This design was run with modified .lib files in place of the original ASAP7 PDK's. Gate delays, capacitances and power were changed (see the excerpt below), so these are not the results of the original ASAP7. The PDK's .lef, .gds and wire RC files are unchanged.

--- config.mk ---
export PLATFORM = asap7
export DESIGN_NAME = icache_tag_lookup
export DESIGN_NICKNAME = d
export VERILOG_FILES = /design/src/rtl/icache_tag_lookup.sv
export SDC_FILE = /design/constraint.sdc
export NUM_CORES = 1
export LEC_CHECK = 0
export CORE_UTILIZATION = 40
export CORNER = WC
export CTS_CLUSTER_SIZE = 40
export DETAILED_ROUTE_END_ITERATION = 8
export DONT_BUFFER_PORTS = 1
export MAX_ROUTING_LAYER = M5
export PLACE_DENSITY_LB_ADDON = 0.12
export SYNTH_ARGS = -nofsm -noshare
export SYNTH_HDL_FRONTEND = slang
export SYNTH_SLANG_ARGS = --single-unit
export WC_NLDM_LIB_FILES = /design/modified/asap7sc7p5t_AO_RVT_SS_nldm_211120.lib /design/modified/asap7sc7p5t_INVBUF_RVT_SS_nldm_220122.lib /design/modified/asap7sc7p5t_OA_RVT_SS_nldm_211120.lib /design/modified/asap7sc7p5t_SIMPLE_RVT_SS_nldm_211120.lib /design/modified/asap7sc7p5t_SEQ_RVT_SS_nldm_220123.lib
--- constraint.sdc ---
# times in ps, capacitances in fF
create_clock -name clk -period 16910 [get_ports clk]
set_input_delay 3382 -clock clk [delete_from_list [all_inputs] [get_ports clk]]
set_output_delay 3382 -clock clk [all_outputs]
set_load 10 [all_outputs]
--- src/rtl/icache_tag_lookup.sv ---
// rtl/icache_tag_lookup.sv - flop-based set-associative instruction cache tag array
// One-cycle lookup with a single response slot, miss refill with round-robin victim choice, flush.
module icache_tag_lookup #(
  parameter int XLEN             = 32,
  parameter int SETIDXBITS       = 5,
  parameter int BLOCK_OFFSETBITS = 1,
  parameter int WORD_OFFSETBITS  = 1,
  parameter int NWAYS            = 2,
  parameter int WIDBITS          = 3,
  localparam int TAGBITS = XLEN - SETIDXBITS - BLOCK_OFFSETBITS - WORD_OFFSETBITS,
  localparam int WAYBITS = $clog2(NWAYS)
) (
  input  logic               clk,
  input  logic               rst,
  input  logic               req_valid,
  output logic               req_ready,
  input  logic [XLEN-1:0]    req_addr,
  input  logic [WIDBITS-1:0] req_wid,
  output logic               rsp_valid,
  input  logic               rsp_ready,
  output logic               rsp_hit,
  output logic [WAYBITS-1:0] rsp_way,
  output logic [XLEN-1:0]    rsp_addr,
  output logic [WIDBITS-1:0] rsp_wid,
  input  logic               fill_valid,
  input  logic [XLEN-1:0]    fill_addr,
  output logic [WAYBITS-1:0] fill_way,
  input  logic               flush
);

  localparam int OFFBITS = BLOCK_OFFSETBITS + WORD_OFFSETBITS;
  localparam int NSETS   = 1 << SETIDXBITS;

  logic               valid_q [NSETS][NWAYS];
  logic [TAGBITS-1:0] tag_q   [NSETS][NWAYS];
  logic [WAYBITS-1:0] ptr_q   [NSETS];

  logic [SETIDXBITS-1:0] req_set, fill_set;
  logic [TAGBITS-1:0]    req_tag, fill_tag;
  logic                  lk_hit;
  logic [WAYBITS-1:0]    lk_way;
  logic                  f_match, f_inv, f_use_ptr;
  logic [WAYBITS-1:0]    f_match_way, f_inv_way;
  logic                  unused_fill_offset;

  assign req_set  = req_addr[OFFBITS+SETIDXBITS-1:OFFBITS];
  assign req_tag  = req_addr[XLEN-1:XLEN-TAGBITS];
  assign fill_set = fill_addr[OFFBITS+SETIDXBITS-1:OFFBITS];
  assign fill_tag = fill_addr[XLEN-1:XLEN-TAGBITS];
  assign unused_fill_offset = ^fill_addr[OFFBITS-1:0];

  assign req_ready = !rsp_valid || rsp_ready;

  // Descending scans leave the lowest qualifying way selected.
  always_comb begin
    lk_hit      = 1'b0;
    lk_way      = '0;
    f_match     = 1'b0;
    f_match_way = '0;
    f_inv       = 1'b0;
    f_inv_way   = '0;
    for (int w = NWAYS - 1; w >= 0; w--) begin
      if (valid_q[req_set][WAYBITS'(w)] && tag_q[req_set][WAYBITS'(w)] == req_tag) begin
        lk_hit = 1'b1;
        lk_way = WAYBITS'(w);
      end
      if (valid_q[fill_set][WAYBITS'(w)] && tag_q[fill_set][WAYBITS'(w)] == fill_tag) begin
        f_match     = 1'b1;
        f_match_way = WAYBITS'(w);
      end
      if (!valid_q[fill_set][WAYBITS'(w)]) begin
        f_inv     = 1'b1;
        f_inv_way = WAYBITS'(w);
      end
    end
  end

  assign f_use_ptr = !f_match && !f_inv;
  assign fill_way  = f_match ? f_match_way : (f_inv ? f_inv_way : ptr_q[fill_set]);

  always_ff @(posedge clk or posedge rst) begin
    if (rst) begin
      for (int s = 0; s < NSETS; s++) begin
        ptr_q[SETIDXBITS'(s)] <= '0;
        for (int w = 0; w < NWAYS; w++) begin
          valid_q[SETIDXBITS'(s)][WAYBITS'(w)] <= 1'b0;
          tag_q[SETIDXBITS'(s)][WAYBITS'(w)]   <= '0;
        end
      end
    end else if (flush) begin
      for (int s = 0; s < NSETS; s++) begin
        ptr_q[SETIDXBITS'(s)] <= '0;
        for (int w = 0; w < NWAYS; w++) begin
          valid_q[SETIDXBITS'(s)][WAYBITS'(w)] <= 1'b0;
        end
      end
    end else if (fill_valid) begin
      valid_q[fill_set][fill_way] <= 1'b1;
      tag_q[fill_set][fill_way]   <= fill_tag;
      // Pointer only moves when it actually supplied the victim.
      if (f_use_ptr) begin
        ptr_q[fill_set] <= ptr_q[fill_set] + WAYBITS'(1);
      end
    end
  end

  always_ff @(posedge clk or posedge rst) begin
    if (rst) begin
      rsp_valid <= 1'b0;
      rsp_hit   <= 1'b0;
      rsp_way   <= '0;
      rsp_addr  <= '0;
      rsp_wid   <= '0;
    end else if (req_valid && req_ready) begin
      rsp_valid <= 1'b1;
      rsp_hit   <= lk_hit;
      rsp_way   <= lk_way;
      rsp_addr  <= req_addr;
      rsp_wid   <= req_wid;
    end else if (rsp_ready) begin
      rsp_valid <= 1'b0;
    end
  end

endmodule

--- asap7_excerpts/config.mk ---
# From asap7/config.mk (excerpt)
# The design's config.mk overrides what is set with ?=.
export DONT_USE_CELLS          = *x1p*_ASAP7* *xp*_ASAP7*
export DONT_USE_CELLS          += SDF* ICG*
export PLACE_DENSITY ?= 0.60
export MIN_ROUTING_LAYER       ?= M2
export MIN_CLK_ROUTING_LAYER   ?= M4
export MAX_ROUTING_LAYER       ?= M7
--- asap7_excerpts/tech.lef ---
# From asap7/lef/asap7_tech_1x_201209.lef (excerpt)
LAYER M2
  TYPE ROUTING ;
  DIRECTION HORIZONTAL ;
  WIDTH 0.018 ;
  PITCH 0.045 0.036 ;
END M2
LAYER M3
  TYPE ROUTING ;
  DIRECTION VERTICAL ;
  PITCH 0.036 ;
  WIDTH 0.018 ;
END M3
LAYER M4
  TYPE ROUTING ;
  DIRECTION HORIZONTAL ;
  PITCH 0.048 ;
  WIDTH 0.024 ;
END M4
LAYER M5
  TYPE ROUTING ;
  DIRECTION VERTICAL ;
  PITCH 0.048 ;
  WIDTH 0.024 ;
END M5
LAYER M6
  TYPE ROUTING ;
  DIRECTION HORIZONTAL ;
  PITCH 0.064 ;
  WIDTH 0.032 ;
END M6
LAYER M7
  TYPE ROUTING ;
  DIRECTION VERTICAL ;
  PITCH 0.064 ;
  WIDTH 0.032 ;
  TYPE ROUTING ;
  DIRECTION VERTICAL ;
END M7
# From asap7/lef/asap7sc7p5t_28_R_1x_220121a.lef (excerpt)
SITE asap7sc7p5t
  CLASS CORE ;
  SIZE 0.054 BY 0.270 ;
END asap7sc7p5t
--- asap7_excerpts/setRC.tcl ---
# From asap7/setRC.tcl (excerpt)
# kohm/um and fF/um, for estimates until the routed wires are extracted.
set_layer_rc -layer M2 -resistance 4.62311E-02 -capacitance 1.84542E-01
set_layer_rc -layer M3 -resistance 3.63251E-02 -capacitance 1.53955E-01
set_layer_rc -layer M4 -resistance 2.03083E-02 -capacitance 1.89434E-01
set_layer_rc -layer M5 -resistance 1.93005E-02 -capacitance 1.71593E-01
set_layer_rc -layer M6 -resistance 1.18619E-02 -capacitance 1.76146E-01
set_layer_rc -layer M7 -resistance 1.25311E-02 -capacitance 1.47030E-01
set_wire_rc -signal -resistance 3.23151E-02 -capacitance 1.73323E-01
set_wire_rc -clock -resistance 5.13971E-02 -capacitance 1.44549E-01
--- asap7_excerpts/modified/cells.lib ---
/* modified .lib (not the original values) */
/* Excerpt of the modified library that the flow read. It holds, for a selection of cell families,
   the type with the most total area after synthesis of run 1. Some cells of the worst setup path
   after layout of run 1 are included. Some of that path's arcs have their delay table, with only
   the index points near the path's slews and loads. Where several tables fit an arc's edges, the
   slowest sets its delay; tables that set no delay on this path are left out. Further tables are
   examples, with their first few index points only. Units and nominal conditions, the same in each
   file, are given once. Everything else is left out. */
/* /design/modified/asap7sc7p5t_AO_RVT_SS_nldm_211120.lib (modified) */
library (asap7sc7p5t_AO_RVT_SS_nldm_211120) {
  delay_model : table_lookup;
  capacitive_load_unit (1,ff);
  leakage_power_unit : "1pW";
  time_unit : "1ps";
  voltage_unit : "1V";
  input_threshold_pct_fall : 50;
  input_threshold_pct_rise : 50;
  nom_voltage : 0.63;
  output_threshold_pct_fall : 50;
  output_threshold_pct_rise : 50;
  slew_lower_threshold_pct_fall : 10;
  slew_lower_threshold_pct_rise : 10;
  slew_upper_threshold_pct_fall : 90;
  slew_upper_threshold_pct_rise : 90;
  lu_table_template (delay_template_7x7_x1) {
    variable_1 : input_net_transition;
    variable_2 : total_output_net_capacitance;
  }
  power_lut_template (power_template_7x7_x1) {
    variable_1 : input_transition_time;
    variable_2 : total_output_net_capacitance;
  }
  cell (AO211x2_ASAP7_75t_R) {
    area : 0.23328;
    leakage_power () {
      value : 5882.27;
    }
    pin (Y) {
      direction : output;
      function : "(A1 * A2) + (B) + (C)";
      timing () {
        related_pin : "C";
        timing_sense : positive_unate;
        timing_type : combinational;
        when : "(A1 * !A2 * !B)";
        cell_fall (delay_template_7x7_x1) {
          index_1 ("40, 80, 160, 320");
          index_2 ("2.88, 5.76");
          values ( \
            "71.9365, 84.6658", \
            "83.7271, 96.9068", \
            "98.3057, 111.67", \
            "114.794, 128.972" \
          );
        }
      }
      internal_power () {
        related_pin : "C";
        when : "(!A1 * !A2 * !B)";
        rise_power (power_template_7x7_x1) {
          index_1 ("5, 10, 20");
          index_2 ("1.44, 2.88, 5.76");
          values ( \
            "0.098232, 0.102723, 0.10739", \
            "0.094924, 0.0994792, 0.104078", \
            "0.0902744, 0.0944536, 0.0986256" \
          );
        }
      }
    }
    pin (A1) {
      direction : input;
      capacitance : 0.978511;
      rise_capacitance : 0.967999;
      fall_capacitance : 0.978511;
    }
    pin (A2) {
      direction : input;
      capacitance : 0.921014;
      rise_capacitance : 0.915783;
      fall_capacitance : 0.921014;
    }
    pin (B) {
      direction : input;
      capacitance : 0.890882;
      rise_capacitance : 0.881035;
      fall_capacitance : 0.890882;
    }
    pin (C) {
      direction : input;
      capacitance : 0.936966;
      rise_capacitance : 0.936966;
      fall_capacitance : 0.934568;
    }
  }
}
/* /design/modified/asap7sc7p5t_INVBUF_RVT_SS_nldm_220122.lib (modified) */
library (asap7sc7p5t_INVBUF_RVT_SS_nldm_211120) {
  lu_table_template (delay_template_7x7_x1) {
    variable_1 : input_net_transition;
    variable_2 : total_output_net_capacitance;
  }
  cell (BUFx2_ASAP7_75t_R) {
    area : 0.0729;
    leakage_power () {
      value : 4563.88;
    }
    pin (Y) {
      direction : output;
      function : "A";
    }
    pin (A) {
      direction : input;
      capacitance : 0.622995;
      rise_capacitance : 0.622995;
      fall_capacitance : 0.622841;
    }
  }
  cell (BUFx3_ASAP7_75t_R) {
    area : 0.08748;
    pin (Y) {
      direction : output;
      function : "A";
      timing () {
        related_pin : "A";
        timing_sense : positive_unate;
        timing_type : combinational;
        cell_rise (delay_template_7x7_x1) {
          index_1 ("80, 160, 320");
          index_2 ("23.04, 46.08");
          values ( \
            "100.08, 153.871", \
            "115.53, 169.084", \
            "136.56, 190.273" \
          );
        }
      }
    }
    pin (A) {
      direction : input;
      capacitance : 0.72288;
      rise_capacitance : 0.722817;
      fall_capacitance : 0.72288;
    }
  }
  cell (INVx1_ASAP7_75t_R) {
    area : 0.04374;
    leakage_power () {
      value : 1188.03;
    }
    pin (Y) {
      direction : output;
      function : "!A";
    }
    pin (A) {
      direction : input;
      capacitance : 0.665581;
      rise_capacitance : 0.665581;
      fall_capacitance : 0.664829;
    }
  }
  cell (INVx2_ASAP7_75t_R) {
    area : 0.05832;
    pin (Y) {
      direction : output;
      function : "!A";
      timing () {
        related_pin : "A";
        timing_sense : negative_unate;
        timing_type : combinational;
        cell_rise (delay_template_7x7_x1) {
          index_1 ("10, 20, 40");
          index_2 ("11.52, 23.04");
          values ( \
            "56.084, 103.536", \
            "60.6621, 108.254", \
            "70.3069, 117.904" \
          );
        }
      }
    }
    pin (A) {
      direction : input;
      capacitance : 1.27576;
      rise_capacitance : 1.27576;
      fall_capacitance : 1.2738;
    }
  }
}
/* /design/modified/asap7sc7p5t_OA_RVT_SS_nldm_211120.lib (modified) */
library (asap7sc7p5t_OA_RVT_SS_nldm_211120) {
  lu_table_template (delay_template_7x7_x1) {
    variable_1 : input_net_transition;
    variable_2 : total_output_net_capacitance;
  }
  power_lut_template (power_template_7x7_x1) {
    variable_1 : input_transition_time;
    variable_2 : total_output_net_capacitance;
  }
  cell (OA211x2_ASAP7_75t_R) {
    area : 0.11664;
    leakage_power () {
      value : 3075.27;
    }
    pin (Y) {
      direction : output;
      function : "(A1 * B * C) + (A2 * B * C)";
      timing () {
        related_pin : "A1";
        timing_sense : positive_unate;
        timing_type : combinational;
        cell_rise (delay_template_7x7_x1) {
          index_1 ("5, 10");
          index_2 ("1.44, 2.88");
          values ( \
            "46.5357, 54.5608", \
            "48.2423, 56.2478" \
          );
        }
      }
      internal_power () {
        related_pin : "C";
        when : "(!A1 * A2 * B)";
        rise_power (power_template_7x7_x1) {
          index_1 ("5, 10, 20");
          index_2 ("1.44, 2.88");
          values ( \
            "0.119689, 0.122826", \
            "0.119127, 0.122272", \
            "0.118136, 0.121531" \
          );
        }
      }
    }
    pin (A1) {
      direction : input;
      capacitance : 0.438942;
      rise_capacitance : 0.436552;
      fall_capacitance : 0.438942;
    }
    pin (A2) {
      direction : input;
      capacitance : 0.466961;
      rise_capacitance : 0.466961;
      fall_capacitance : 0.466524;
    }
    pin (B) {
      direction : input;
      capacitance : 0.353994;
      rise_capacitance : 0.353994;
      fall_capacitance : 0.349137;
    }
    pin (C) {
      direction : input;
      capacitance : 0.363901;
      rise_capacitance : 0.363901;
      fall_capacitance : 0.357221;
    }
  }
}
/* /design/modified/asap7sc7p5t_SIMPLE_RVT_SS_nldm_211120.lib (modified) */
library (asap7sc7p5t_SIMPLE_RVT_SS_nldm_211120) {
  lu_table_template (delay_template_7x7_x1) {
    variable_1 : input_net_transition;
    variable_2 : total_output_net_capacitance;
  }
  cell (AND2x2_ASAP7_75t_R) {
    area : 0.08748;
    pin (Y) {
      direction : output;
      function : "(A * B)";
      timing () {
        related_pin : "B";
        timing_sense : positive_unate;
        timing_type : combinational;
        cell_fall (delay_template_7x7_x1) {
          index_1 ("80, 160");
          index_2 ("2.88, 5.76, 11.52, 23.04");
          values ( \
            "79.3547, 90.7663, 111.079, 150.096", \
            "101.126, 113.198, 134.047, 173.187" \
          );
        }
      }
    }
    pin (A) {
      direction : input;
      capacitance : 0.429596;
      rise_capacitance : 0.429596;
      fall_capacitance : 0.419668;
    }
    pin (B) {
      direction : input;
      capacitance : 0.470772;
      rise_capacitance : 0.470292;
      fall_capacitance : 0.470772;
    }
  }
  cell (AND3x1_ASAP7_75t_R) {
    area : 0.08748;
    leakage_power () {
      value : 2095.84;
    }
    pin (Y) {
      direction : output;
      function : "(A * B * C)";
    }
    pin (A) {
      direction : input;
      capacitance : 0.526721;
      rise_capacitance : 0.525164;
      fall_capacitance : 0.526721;
    }
    pin (B) {
      direction : input;
      capacitance : 0.490688;
      rise_capacitance : 0.490688;
      fall_capacitance : 0.481905;
    }
    pin (C) {
      direction : input;
      capacitance : 0.489929;
      rise_capacitance : 0.489929;
      fall_capacitance : 0.479449;
    }
  }
  cell (AND4x1_ASAP7_75t_R) {
    area : 0.10206;
    pin (Y) {
      direction : output;
      function : "(A * B * C * D)";
      timing () {
        related_pin : "A";
        timing_sense : positive_unate;
        timing_type : combinational;
        cell_rise (delay_template_7x7_x1) {
          index_1 ("40, 80, 160");
          index_2 ("11.52, 23.04, 46.08");
          values ( \
            "170.489, 273.078, 477.761", \
            "184.857, 287.423, 492.113", \
            "206.212, 308.759, 513.294" \
          );
        }
      }
    }
    pin (A) {
      direction : input;
      capacitance : 0.530939;
      rise_capacitance : 0.530307;
      fall_capacitance : 0.530939;
    }
    pin (B) {
      direction : input;
      capacitance : 0.490503;
      rise_capacitance : 0.490503;
      fall_capacitance : 0.482047;
    }
    pin (C) {
      direction : input;
      capacitance : 0.487017;
      rise_capacitance : 0.487017;
      fall_capacitance : 0.477089;
    }
    pin (D) {
      direction : input;
      capacitance : 0.505422;
      rise_capacitance : 0.505422;
      fall_capacitance : 0.49421;
    }
  }
  cell (NAND2x1_ASAP7_75t_R) {
    area : 0.08748;
    leakage_power () {
      value : 1203.48;
    }
    pin (Y) {
      direction : output;
      function : "(!A) + (!B)";
      timing () {
        related_pin : "A";
        timing_sense : negative_unate;
        timing_type : combinational;
        cell_rise (delay_template_7x7_x1) {
          index_1 ("5, 10");
          index_2 ("0.72, 1.44, 2.88");
          values ( \
            "20.5308, 27.0409, 39.7867", \
            "22.786, 29.3519, 42.1506" \
          );
        }
      }
    }
    pin (A) {
      direction : input;
      capacitance : 1.10063;
      rise_capacitance : 1.10063;
      fall_capacitance : 1.06198;
    }
    pin (B) {
      direction : input;
      capacitance : 1.10009;
      rise_capacitance : 1.09998;
      fall_capacitance : 1.10009;
    }
  }
  cell (NOR2x1_ASAP7_75t_R) {
    area : 0.08748;
    leakage_power () {
      value : 2962.04;
    }
    pin (Y) {
      direction : output;
      function : "(!A * !B)";
    }
    pin (A) {
      direction : input;
      capacitance : 0.864989;
      rise_capacitance : 0.840045;
      fall_capacitance : 0.864989;
    }
    pin (B) {
      direction : input;
      capacitance : 0.879202;
      rise_capacitance : 0.879202;
      fall_capacitance : 0.877617;
    }
  }
  cell (NOR3x1_ASAP7_75t_R) {
    area : 0.16038;
    pin (Y) {
      direction : output;
      function : "(!A * !B * !C)";
      timing () {
        related_pin : "C";
        timing_sense : negative_unate;
        timing_type : combinational;
        cell_fall (delay_template_7x7_x1) {
          index_1 ("80, 160");
          index_2 ("1.44, 2.88");
          values ( \
            "62.3981, 75.2769", \
            "87.6624, 105.324" \
          );
        }
      }
    }
    pin (A) {
      direction : input;
      capacitance : 1.13772;
      rise_capacitance : 1.13772;
      fall_capacitance : 1.13339;
    }
    pin (B) {
      direction : input;
      capacitance : 1.10285;
      rise_capacitance : 1.06979;
      fall_capacitance : 1.10285;
    }
    pin (C) {
      direction : input;
      capacitance : 1.06134;
      rise_capacitance : 1.0218;
      fall_capacitance : 1.06134;
    }
  }
  cell (OR3x1_ASAP7_75t_R) {
    area : 0.08748;
    leakage_power () {
      value : 2079.01;
    }
    pin (Y) {
      direction : output;
      function : "(A) + (B) + (C)";
    }
    pin (A) {
      direction : input;
      capacitance : 0.631556;
      rise_capacitance : 0.631556;
      fall_capacitance : 0.630705;
    }
    pin (B) {
      direction : input;
      capacitance : 0.587538;
      rise_capacitance : 0.579955;
      fall_capacitance : 0.587538;
    }
    pin (C) {
      direction : input;
      capacitance : 0.588138;
      rise_capacitance : 0.577863;
      fall_capacitance : 0.588138;
    }
  }
  cell (OR5x1_ASAP7_75t_R) {
    area : 0.11664;
    pin (Y) {
      direction : output;
      function : "(A) + (B) + (C) + (D) + (E)";
      timing () {
        related_pin : "D";
        timing_sense : positive_unate;
        timing_type : combinational;
        cell_fall (delay_template_7x7_x1) {
          index_1 ("20, 40, 80, 160");
          index_2 ("2.88, 5.76, 11.52");
          values ( \
            "153.614, 184.134, 236.421", \
            "159.155, 189.694, 241.93", \
            "168.69, 199.205, 251.538", \
            "182.79, 214.093, 267.28" \
          );
        }
      }
    }
    pin (A) {
      direction : input;
      capacitance : 0.555517;
      rise_capacitance : 0.555517;
      fall_capacitance : 0.553122;
    }
    pin (B) {
      direction : input;
      capacitance : 0.49995;
      rise_capacitance : 0.492778;
      fall_capacitance : 0.49995;
    }
    pin (C) {
      direction : input;
      capacitance : 0.498173;
      rise_capacitance : 0.488837;
      fall_capacitance : 0.498173;
    }
    pin (D) {
      direction : input;
      capacitance : 0.499645;
      rise_capacitance : 0.488649;
      fall_capacitance : 0.499645;
    }
    pin (E) {
      direction : input;
      capacitance : 0.54242;
      rise_capacitance : 0.530287;
      fall_capacitance : 0.54242;
    }
  }
  cell (TIEHIx1_ASAP7_75t_R) {
    area : 0.04374;
    leakage_power () {
      value : 1.72664;
    }
    pin (H) {
      direction : output;
      function : "1";
    }
  }
  cell (XNOR2x2_ASAP7_75t_R) {
    area : 0.16038;
    leakage_power () {
      value : 5280.74;
    }
    pin (Y) {
      direction : output;
      function : "(A * B) + (!A * !B)";
      timing () {
        related_pin : "A";
        timing_sense : positive_unate;
        timing_type : combinational;
        when : "B";
        cell_rise (delay_template_7x7_x1) {
          index_1 ("5, 10");
          index_2 ("1.44, 2.88");
          values ( \
            "43.8272, 51.9156", \
            "45.6461, 53.7373" \
          );
        }
      }
    }
    pin (A) {
      direction : input;
      capacitance : 0.820994;
      rise_capacitance : 0.820253;
      fall_capacitance : 0.820994;
    }
    pin (B) {
      direction : input;
      capacitance : 0.7815;
      rise_capacitance : 0.7815;
      fall_capacitance : 0.70402;
    }
  }
}
/* /design/modified/asap7sc7p5t_SEQ_RVT_SS_nldm_220123.lib (modified) */
library (asap7sc7p5t_SEQ_RVT_SS_nldm_220123) {
  lu_table_template (delay_template_7x7) {
    variable_1 : input_net_transition;
    variable_2 : total_output_net_capacitance;
  }
  power_lut_template (passive_power_template_7x1) {
    variable_1 : input_transition_time;
  }
  cell (DFFASRHQNx1_ASAP7_75t_R) {
    area : 0.37908;
    leakage_power () {
      value : 6447.07;
    }
    pin (QN) {
      direction : output;
      function : "IQN";
      timing () {
        related_pin : "CLK";
        timing_sense : non_unate;
        timing_type : rising_edge;
        cell_rise (delay_template_7x7) {
          index_1 ("5, 10");
          index_2 ("0.72, 1.44");
          values ( \
            "127.445, 141.186", \
            "130.558, 144.324" \
          );
        }
      }
    }
    pin (CLK) {
      direction : input;
      capacitance : 0.542477;
      rise_capacitance : 0.542477;
      fall_capacitance : 0.541745;
      internal_power () {
        when : "(!D * !RESETN * !SETN * !QN)";
        rise_power (passive_power_template_7x1) {
          index_1 ("5, 10");
          values ( \
            "0.244108, 0.2423" \
          );
        }
      }
    }
    pin (D) {
      direction : input;
      capacitance : 0.659764;
      rise_capacitance : 0.659764;
      fall_capacitance : 0.652116;
    }
    pin (RESETN) {
      direction : input;
      capacitance : 0.880031;
      rise_capacitance : 0.880031;
      fall_capacitance : 0.876332;
    }
    pin (SETN) {
      direction : input;
      capacitance : 1.28301;
      rise_capacitance : 1.28301;
      fall_capacitance : 1.28238;
    }
    ff (IQN,IQNN) {
      clear : "!SETN";
      clocked_on : "CLK";
      next_state : "!D";
      preset : "!RESETN";
    }
  }
}
# results with the modified .lib
# The excerpt's cells in the synthesized netlist of run 1
[synth_cells_by_type]
columns = ["cell_type", "count", "total_area_um2"]
rows = [
  ["DFFASRHQNx1", 469, 177.789],
  ["AO211x2", 520, 121.306],
  ["OA211x2", 883, 102.993],
  ["NAND2x1", 872, 76.283],
  ["BUFx2", 679, 49.499],
  ["INVx1", 732, 32.018],
  ["OR3x1", 275, 24.057],
  ["NOR2x1", 132, 11.547],
  ["AND3x1", 101, 8.835],
  ["BUFx3", 82, 7.173],
  ["OR5x1", 36, 4.199],
  ["XNOR2x2", 24, 3.849],
  ["AND2x2", 30, 2.624],
  ["AND4x1", 19, 1.939],
  ["NOR3x1", 8, 1.283],
  ["INVx2", 2, 0.117],
  ["TIEHIx1", 1, 0.044],
  ["types not in the excerpt (23)", 1872, 280.023],
  ["total", 6737, 905.578],
]

# Slew, load and delay along the final worst setup path of run 1
# Extracted parasitics: loads include the wires, and delays are computed at the effective capacitance, not at the whole load.
[layout_path_start]
path_type = "input to output"
port_arrival_ps = 3382.0
[layout_path_arcs]
columns = ["cell_type", "arc", "edges", "input_wire_delay_ps", "in_slew_ps", "load_fF", "cell_delay_ps"]
rows = [
  ["INVx2", "A->Y", "fall->rise", 9.0, 28.6, 15.24, 77.5],
  ["BUFx3", "A->Y", "rise->rise", 6.5, 154.2, 25.35, 110.4],
  ["AND4x1", "A->Y", "rise->rise", 2.0, 153.1, 12.26, 209.0],
  ["BUFx2", "A->Y", "rise->rise", 5.0, 267.7, 23.90, 155.5],
  ["AO32x1", "B1->Y", "rise->rise", 11.3, 211.0, 0.79, 111.8],
  ["OR5x1", "C->Y", "rise->rise", 0.1, 42.8, 4.56, 109.1],
  ["NOR3x1", "C->Y", "rise->fall", 2.2, 127.1, 2.21, 85.6],
  ["AO211x2", "C->Y", "fall->fall", 0.2, 100.9, 4.54, 94.4],
  ["OR5x1", "D->Y", "fall->fall", 2.0, 53.5, 3.17, 165.0],
  ["OR4x2", "C->Y", "fall->fall", 1.2, 89.8, 12.61, 207.5],
  ["AND2x2", "B->Y", "fall->fall", 5.9, 150.7, 11.30, 129.9],
]
[layout_capture]
arrival_ps = 4884.3
t_required_ps = 13528.0
setup_slack_ps = 8643.7

# results with the modified .lib
==> metrics, run 1 <==
outcome=finished with violations; failing checks=slew limit; hold_buf cts=0; CTS root buffer=BUFx16f; Max Cap Violations=0; Post-CTS Setup Bufs=0; Resized Gates After CTS=0; ranking of synthesized cells by area=DFFASRHQNx1 20%, DFFHQNx1 14%, AO211x2 13%; Final Skew=22.9 ps; post-route antenna net violation count=0; actual slew at the worst max-slew pin=342 ps; Final Hold Viols=0; initial core utilization=0.403; RSZ-0062 raised after global routing=false; overall routing resource usage=0.197; Worst Setup End Kind=primary output; utilization after layout=0.416; Iter 0 DRT Violations=1720; YS warnings=34; FP Rows=175; worst min path class=flop to flop; largest net degree at the start of global routing=286; Syn Area/Cell=0.134 sq um; Pre-Repair DR Iteration Count=5; die outline height=49.6 microns; worst vdd ir=0.140 mV; vias post-DR=70.8k; critical path buffer and inverter count=3; Chip Width=49.6 microns; fin crit share=0.489; worst-path cell chain=INVx2 -> BUFx3 -> AND4x1 -> BUFx2 -> AO32x1 -> OR5x1 -> NOR3x1 -> AO211x2 -> OR5x1 -> OR4x2 -> AND2x2; slowest stage cell, crit path=AND4x1; Post-synth ARST share=0.521; TNS Setup=0 ps; gr ovfl total=0; share of the synthesized area in the top cell type=0.196; Die ar.=0.00246 sq mm; most frequent CP cell=OR5x1; I/O Pins=113; sequential area share after synthesis=0.335; vias in the first global route=57.1k; critical path class=input pin to primary output; critical path fanouts, max=54; Worst-path clk slew=27 ps; slew margin rel.=-0.0695; critical path's top delay family=simple AND/OR/NAND/NOR gates; total routed wirelength=32400 microns; clk sink count=901; Clock power frac=0.273; Seq pwr share=0.449; required time of the critical path=13528 ps; CTS tree=done; Tmin final=8266 ps; Max Clock Freq=0.121 GHz; CTS buffer count=52; WP data arrival=4884 ps; Post-Syn Area=906 sq um; clock latency on the worst-skew pair=165 ps; Yosys reg bits=901; CTS H-tree depth=2; Post-DP HPWL=19600 microns; combinational power share=0.278; Clock Path Buffers=3; P per Cell Area=174 mW/mm^2; LEAKAGE=17900 nW; area leader, netlist=DFFASRHQNx1; Net Sw Power=0.0000479 W; post-synth cell types=40; first-pass GRT wire length=43200 microns; Routed wire per std cell=4.52 microns; Switching Share=0.294; cell total after placement=7052; P&R area growth vs syn=3.26%; share of cells above drive strength 1=0.375; Layout Cells excl Fill=7159; Int Pwr=0.0000973 W; CP Launch Type=input pin; routed vias/inst=9.89; PortBufs=0; diodes inserted=0; Worst path max stage delay=209 ps; Final Wtd Congestion=0.684; # nets final=6753; Main synth FF type=DFFASRHQNx1; Setup violations, final=0; cells after synthesis=6737; DRC viols=0; Max Slew Vio Count=29; total core area=0.00225 sq mm
flip-flops by register name, summed over array words and instances, names as in the netlist:
name and flops:
rsp_addr 32, tag_q 800, valid_q 32, rsp_hit 1
ptr_q 32, rsp_wid 3, rsp_valid 1
per-layer routing:
| layer | share of wire | vias to the layer above | wire (microns) | GRT usage |
|---|---|---|---|---|
| M5 | 0.016 | 0 | 530 | 0.0175 |
| M4 | 0.12 | 311 | 3820 | 0.0400 |
| M3 | 0.49 | 5147 | 16000 | 0.316 |
| M7 | 0 | - | 0 | - |
| M6 | 0 | 0 | 0 | - |
| M1 | - | 23238 | - | - |
| M2 | 0.37 | 42076 | 12100 | 0.362 |
power by group through the flow:
| stage | clock [W] | combinational (W) | sequential [W] |
|---|---|---|---|
| 2_1_floorplan | 0 | 0.0000424 | 0.0000751 |
| 3_3_place_gp | 0 | 0.0000439 | 0.0000747 |
| 3_5_place_dp | 0 | 0.0000440 | 0.0000748 |
| 4_1_cts | 0.0000445 | 0.0000442 | 0.0000733 |
| 5_1_grt | 0.0000459 | 0.0000467 | 0.0000737 |
| 6_report | 0.0000445 | 0.0000454 | 0.0000733 |
synthesized netlist by cell type, types with 30 or more instances:
cell and number:
AO32x1 89, NAND2x1 872, BUFx2 679, BUFx3 82
DFFHQNx1 432, INVx1 732, OR2x2 61, OA21x2 661
OR3x1 275, OR5x1 36, AO33x2 30, AOI21x1 302
AO21x1 175, DFFASRHQNx1 469, AO211x2 520, NOR2x1 132
AND2x2 30, OA211x2 883, AND3x1 101
cells by family (layout without fill, tap and decap cells):
kind of cell | after synthesis | after routing | synth area share
buffers and inverters | 1500 | 1016 | 0.0988
xor gates and xnor gates | 24 | 24 | 0.00425
DFF | 901 | 901 | 0.335
and+or+nand+nor | 1574 | 1574 | 0.155
other | 2 | 470 | 0.0000966
AOI/OAI and AO/OA | 2736 | 2736 | 0.406
path summary, 6_finish.rpt:
| kind | end | slack [ps] | depth (start not counted) | startpoint |
|---|---|---|---|---|
| max | fill_way | 8644 | 11 | fill_addr[2] |
| min | valid_q[31] | 138 | 1 | valid_q[31] |
| max reg2reg | tag_q[1335] | 14814 | 14 | tag_q[947] |
| min reg2reg | valid_q[31] | 138 | 1 | valid_q[31] |
| max in group asynchronous | rsp_addr[5] | 13082 | 4 | rst |
| min in group asynchronous | tag_q[1180] | 3197 | 1 | rst |
cell usage in the layout, fill, tap and decap left out, types with 6 or more instances in the layout:
cell type	count
OR4x1	27
AND3x1	101
INVx1	718
AOI211x1	14
AOI21x1	302
OA211x2	883
TIEHIx1	469
DFFHQNx1	432
AO33x2	30
AO32x1	89
AO21x2	7
DFFASRHQNx1	469
BUFx2	84
OAI21x1	25
AND2x2	29
BUFx5	43
AO22x1	11
XNOR2x2	24
INVx3	6
OR5x1	36
OR3x1	275
AO21x1	168
INVx4	9
AO211x2	520
NAND2x1	872
NAND3x1	6
AND4x1	19
OA21x2	661
BUFx3	34
INVx2	13
NOR3x1	8
BUFx10	6
AOI22x1	17
OR2x2	61
BUFx24	71
NOR2x1	132
BUFx4f	11
BUFx6f	10
layout make-up:
type | count | area, sq um
Multi-Input combinational cell | 4334 | 512
Fill cell | 10891 | 1310
Timing Repair Buffer | 186 | 25.1
Clock inverter | 16 | 1.98
Tie cell | 470 | 20.6
Clock buffer | 79 | 25.8
Sequential cell | 901 | 304
Inverter | 735 | 32.7
Tap cell | 438 | 12.8
stage by stage:
stage | hold slack (ps) | total power [W] | setup WS, ps | cell area, sq um
2_1_floorplan | 130 | 0.000118 | 8533 | 926
3_3_place_gp | 135 | 0.000119 | 8681 | 902
3_5_place_dp | 134 | 0.000119 | 8685 | 902
4_1_cts | 138 | 0.000162 | 8684 | 930
5_1_grt | 142 | 0.000166 | 8657 | 935
6_report | 138 | 0.000163 | 8644 | 935
Note: power is estimated with default switching activity, not from simulation.
==> run 2: changes to the inputs <==
==> constraint.sdc (replaced) <==
# times in ps, capacitances in fF
create_clock -name clk -period 8100 [get_ports clk]
set_input_delay 1620 -clock clk [delete_from_list [all_inputs] [get_ports clk]]
set_output_delay 1620 -clock clk [all_outputs]
set_load 10 [all_outputs]
# results with the modified .lib
==> run 2 against run 1 <==
  * The run still ends with slew limit unresolved
  * Count of clock-buffer cells in the layout increased by 1
  * Sequential power increased by 100%
  * Routed wire length decreased by 0.81%
  * Non-clock buffer count increased by 12
  * Combinational power increased by 78%
  * Highest routed layer unchanged
  * Critical path depth increased by 2
  * Design area about the same
  * Flip-flop and latch count unchanged
  * Utilization about the same
  * Worst hold slack got worse by 3.1 ps
  * Clock power increased by 100%
  * Die area unchanged
==> metrics, run 2 (synthesized netlist as in run 1, its figures left out) <==
gr ovfl total=0; LEAKAGE=18000 nW; Resized Gates After CTS=0; Fillers=10.8k; Setup violations, final=0; hold_buf cts=0; first-pass GRT wire length=42900 microns; CTS tree=done; Worst-path clk slew=30 ps; slew margin rel.=-0.368; initial core utilization=0.403; Die ar.=0.00246 sq mm; share of cells above drive strength 1=0.376; Max Cap Violations=0; critical path fanouts, max=84; P&R area growth vs syn=3.36%; overall routing resource usage=0.196; I/O Pins=113; Chip Width=49.6 microns; Routed wire per std cell=4.48 microns; diodes inserted=0; Max Clock Freq=0.213 GHz; CTS H-tree depth=2; outcome=finished with violations; DRC viols=0; worst min path class=flop to flop; total routed wirelength=32100 microns; RSZ-0062 raised after global routing=false; Largest register FFs=800; worst vdd ir=0.199 mV; Tmin final=4687 ps; Final Wtd Congestion=0.669; Pre-Repair DR Iteration Count=7; # nets final=6765; CP Launch Type=input pin; actual slew at the worst max-slew pin=438 ps; critical path class=input pin to primary output; Iter 0 DRT Violations=1759; die outline height=49.6 microns; Final Hold Viols=0; routed vias/inst=9.79; Clock Path Buffers=3; CTS buffer count=52; Top reg by flops=tag_q; Post-DP HPWL=19500 microns; post-route antenna net violation count=0; clock latency on the worst-skew pair=164 ps; TNS Setup=0 ps; required time of the critical path=6480 ps; vias post-DR=70.2k; failing checks=slew limit; utilization after layout=0.417; PortBufs=0; clk sink count=901; Final Skew=24.1 ps; CTS root buffer=BUFx16f; WP data arrival=3067 ps; slack of the worst reg-to-reg path=6249 ps; P per Cell Area=343 mW/mm^2; FP Rows=175; vias in the first global route=56.9k; Max Slew Vio Count=91; largest net degree at the start of global routing=286; most frequent cells in the layout=883 x OA211x2, 872 x NAND2x1, 718 x INVx1; most common cell after layout, fill and taps aside=OA211x2; Worst Setup End Kind=primary output; fin crit share=0.579; total core area=0.00225 sq mm; Post-CTS Setup Bufs=0
-- run 2: cell types whose count changed in the layout (fill, tap and decap cells not counted), sizes merged --
cell     delta
BUF        +13
CKINVDC     -1
INV         +1
-- run 2: final timing paths --
| check | cells past startpoint | startpoint | endpoint |
|---|---|---|---|
| max in group asynchronous | 4 | rst | tag_q[1589] |
| hold reg to reg | 1 | valid_q[31] | valid_q[31] |
| setup reg to reg | 13 | tag_q[1199] | tag_q[1237] |
| setup / recovery | 13 | fill_addr[3] | fill_way |
| min in group asynchronous | 1 | rst | valid_q[47] |
| hold / removal | 1 | valid_q[31] | valid_q[31] |
-- run 2: power breakdown --
part           internal, W  leakage (nW)  switching (W)
Sequential        0.000132          3850      0.0000129
Clock            0.0000425          1400      0.0000470
Combinational    0.0000284         12800      0.0000399
Total             0.000203         18000      0.0000997
-- run 2: critical path: stages --
cell,delay [ps]
BUFx24,49
BUFx24,62
BUFx24,89
BUFx24,72
NOR2x1,63
AO21x1,63
AO32x1,75
OR5x1,173
OR3x1,121
AO22x1,76
OR4x1,138
OR4x2,170
AND2x2,112
-- run 2: per-stage QoR --
step           setup WS, ps  hold slack [ps]  instances  area (sq um)  total power [W]
2_1_floorplan          1485              130       7205           926         0.000226
3_3_place_gp           3526              134       7062           902         0.000230
3_5_place_dp           3531              134       7062           902         0.000230
4_1_cts                3529              136       7158           930         0.000319
5_1_grt                3417              142       7172           936         0.000328
6_report               3413              135       7172           936         0.000321
-- run 2: layout make-up --
cell class                      count  area (sq um)  area share
Timing Repair Buffer              198          26.3      0.0281
Clock inverter                     16          1.76     0.00188
Inverter                          735          32.7      0.0349
Tie cell                          470          20.6      0.0220
Tap cell                          438          12.8      0.0136
Clock buffer                       80          25.7      0.0275
Multi-Input combinational cell   4334           512       0.547
Sequential cell                   901           304       0.325
-- run 2: layer usage --
layer | routed length (microns) | track usage | vias to the layer above
M1 | - | - | 23263
M2 | 11800 | 0.352 | 41593
M3 | 15700 | 0.310 | 4971
M4 | 3880 | 0.0469 | 356
M5 | 773 | 0.0245 | 0
M6 | 0 | - | 0
M7 | 0 | - | -
==> run 3: changes to the inputs <==
==> constraint.sdc (replaced) <==
# times in ps, capacitances in fF
create_clock -name clk -period 4180 [get_ports clk]
set_input_delay 836 -clock clk [delete_from_list [all_inputs] [get_ports clk]]
set_output_delay 836 -clock clk [all_outputs]
set_load 10 [all_outputs]
# results with the modified .lib
==> run 3 against run 2 <==
  * The flow still finishes with violations (slew limit)
  * Combinational power is 80% higher
  * Count of clock-buffer cells in the layout is 2 higher
  * Non-clock buffer count is 2 lower
  * Clock power is 94% higher
  * Largest power group unchanged
  * Total power is 89% higher
  * Register-to-register slack worse by 3900 ps
  * Global-route usage is 0.46 points higher
  * Worst hold slack better by 1.4 ps
  * Flip-flop and latch count stayed put
  * Clock skew is 1.1 ps higher
  * Setup slack worse by 2500 ps
==> metrics, run 3 (synthesized netlist as in run 1, its figures left out) <==
Worst-path clk slew=27 ps; slew margin rel.=-0.0426; most frequent CP cell=BUFx24; RSZ-0062 raised after global routing=false; Routed wire per std cell=4.59 microns; Final Hold Viols=0; Chip Width=49.6 microns; # nets final=6763; die outline height=49.6 microns; critical path's top delay family=simple AND/OR/NAND/NOR gates; R2R Path Start=tag_q[749]; outcome=finished with violations; GR peak layer=M2; Reg2Reg Depth=14; Clock Path Buffers=3; Max Cap Violations=0; first-pass GRT wire length=43900 microns; Worst Setup End Kind=primary output; DRC viols=0; sequential standard cell area=304 sq um; hold endpoint=valid_q[23]; diodes inserted=0; hold_buf cts=0; worst min path class=flop to flop; critical path fanouts, max=86; Max Clock Freq=0.310 GHz; actual slew at the worst max-slew pin=334 ps; FP Rows=175; Fillers=11.1k; clk sink count=901; Final Wtd Congestion=0.701; total power=0.000607 W; Iter 0 DRT Violations=1832; critical path buffer and inverter count=6; Tmin final=3229 ps; vias in the first global route=57.4k; worst hold start=valid_q[23]; Top reg by flops=tag_q; WP data arrival=2393 ps; worst-path cell chain=BUFx24 -> BUFx24 -> BUFx24 -> BUFx24 -> BUFx24 -> BUFx24 -> NOR2x1 -> AO21x1 -> AO32x1 -> OR5x1 -> OA21x2 -> AO211x2 -> OR5x1 -> OR4x2 -> AND2x2; total core area=0.00225 sq mm; most common cell after layout, fill and taps aside=OA211x2; M2 Use GR=0.366; initial core utilization=0.403; required time of the critical path=3344 ps; area occupied by multi-input gates=512 sq um; PortBufs=0; fin crit share=0.773; Die ar.=0.00246 sq mm; critical path class=input pin to primary output; Worst Hold Depth=1; Post-CTS Setup Bufs=0; Worst path max stage delay=183 ps; post-route antenna net violation count=0; gr ovfl total=0; vias post-DR=71.5k; LEAKAGE=18000 nW; total routed wirelength=32900 microns; CP Launch Type=input pin; RR Endpoint=tag_q[891]; I/O Pins=113; clock latency on the worst-skew pair=164 ps; overall routing resource usage=0.200; Setup violations, final=0; most frequent cells in the layout=883 x OA211x2, 872 x NAND2x1, 718 x INVx1; failing checks=slew limit; Pre-Repair DR Iteration Count=5; CTS H-tree depth=2; M4 GRT Util=0.0390; worst vdd ir=0.398 mV; Layout Cells excl Fill=7171; Post-DP HPWL=19800 microns; M3 usage=0.321; CTS root buffer=BUFx16f; P per Cell Area=648 mW/mm^2; Final Skew=25.2 ps; CTS buffer count=52; Resized Gates After CTS=0; Largest register FFs=800; slowest stage cell, crit path=OR5x1; slack of the worst reg-to-reg path=2321 ps; largest net degree at the start of global routing=286; CTS tree=done; TNS Setup=0 ps; Max Slew Vio Count=28; cell total after placement=7063; routed vias/inst=9.98; share of cells above drive strength 1=0.376; P&R area growth vs syn=3.39%
-- run 3: layout make-up --
cell class,count,area share
multi-input combinational,4334,0.547
sequential,901,0.324
inverter,735,0.0349
timing repair buffer,196,0.0280
clock buffer,82,0.0277
tie,470,0.0220
tap,438,0.0136
clock inverter,15,0.00210
-- run 3: stage by stage --
step / worst slack, ps / utilization / hold slack [ps] / area [sq um]
2_1_floorplan: 609 / - / 130 / 926
3_3_place_gp: 1111 / 0.402 / 135 / 904
3_5_place_dp: 1122 / 0.402 / 133 / 904
4_1_cts: 1115 / 0.415 / 137 / 931
5_1_grt: 922 / 0.417 / 142 / 936
6_report: 951 / 0.417 / 137 / 936
-- run 3: worst max-delay path by stage --
stage | startpoint | to | slack, ps | cells after the start
floorplan | rst | tag_q[534] | 609 | 7
global placement | fill_addr[3] | fill_way | 1111 | 12
detailed placement | fill_addr[2] | fill_way | 1122 | 11
CTS | fill_addr[3] | fill_way | 1115 | 12
global route | fill_addr[3] | fill_way | 922 | 15
finish | fill_addr[3] | fill_way | 951 | 15
-- run 3: routing by layer --
layer | vias to the layer above | routed length (microns) | share of wire
M1 | 23260 | - | -
M2 | 42762 | 12300 | 0.37
M5 | 0 | 733 | 0.022
M7 | - | 0 | 0
M6 | 0 | 0 | 0
M3 | 5185 | 16200 | 0.49
M4 | 341 | 3730 | 0.11
-- run 3: power by group --
part           leakage, nW  switching (W)  internal (W)
combinational        12800      0.0000782     0.0000551
clock                 1410      0.0000912     0.0000831
sequential            3850      0.0000251      0.000256
total                18000       0.000195      0.000394
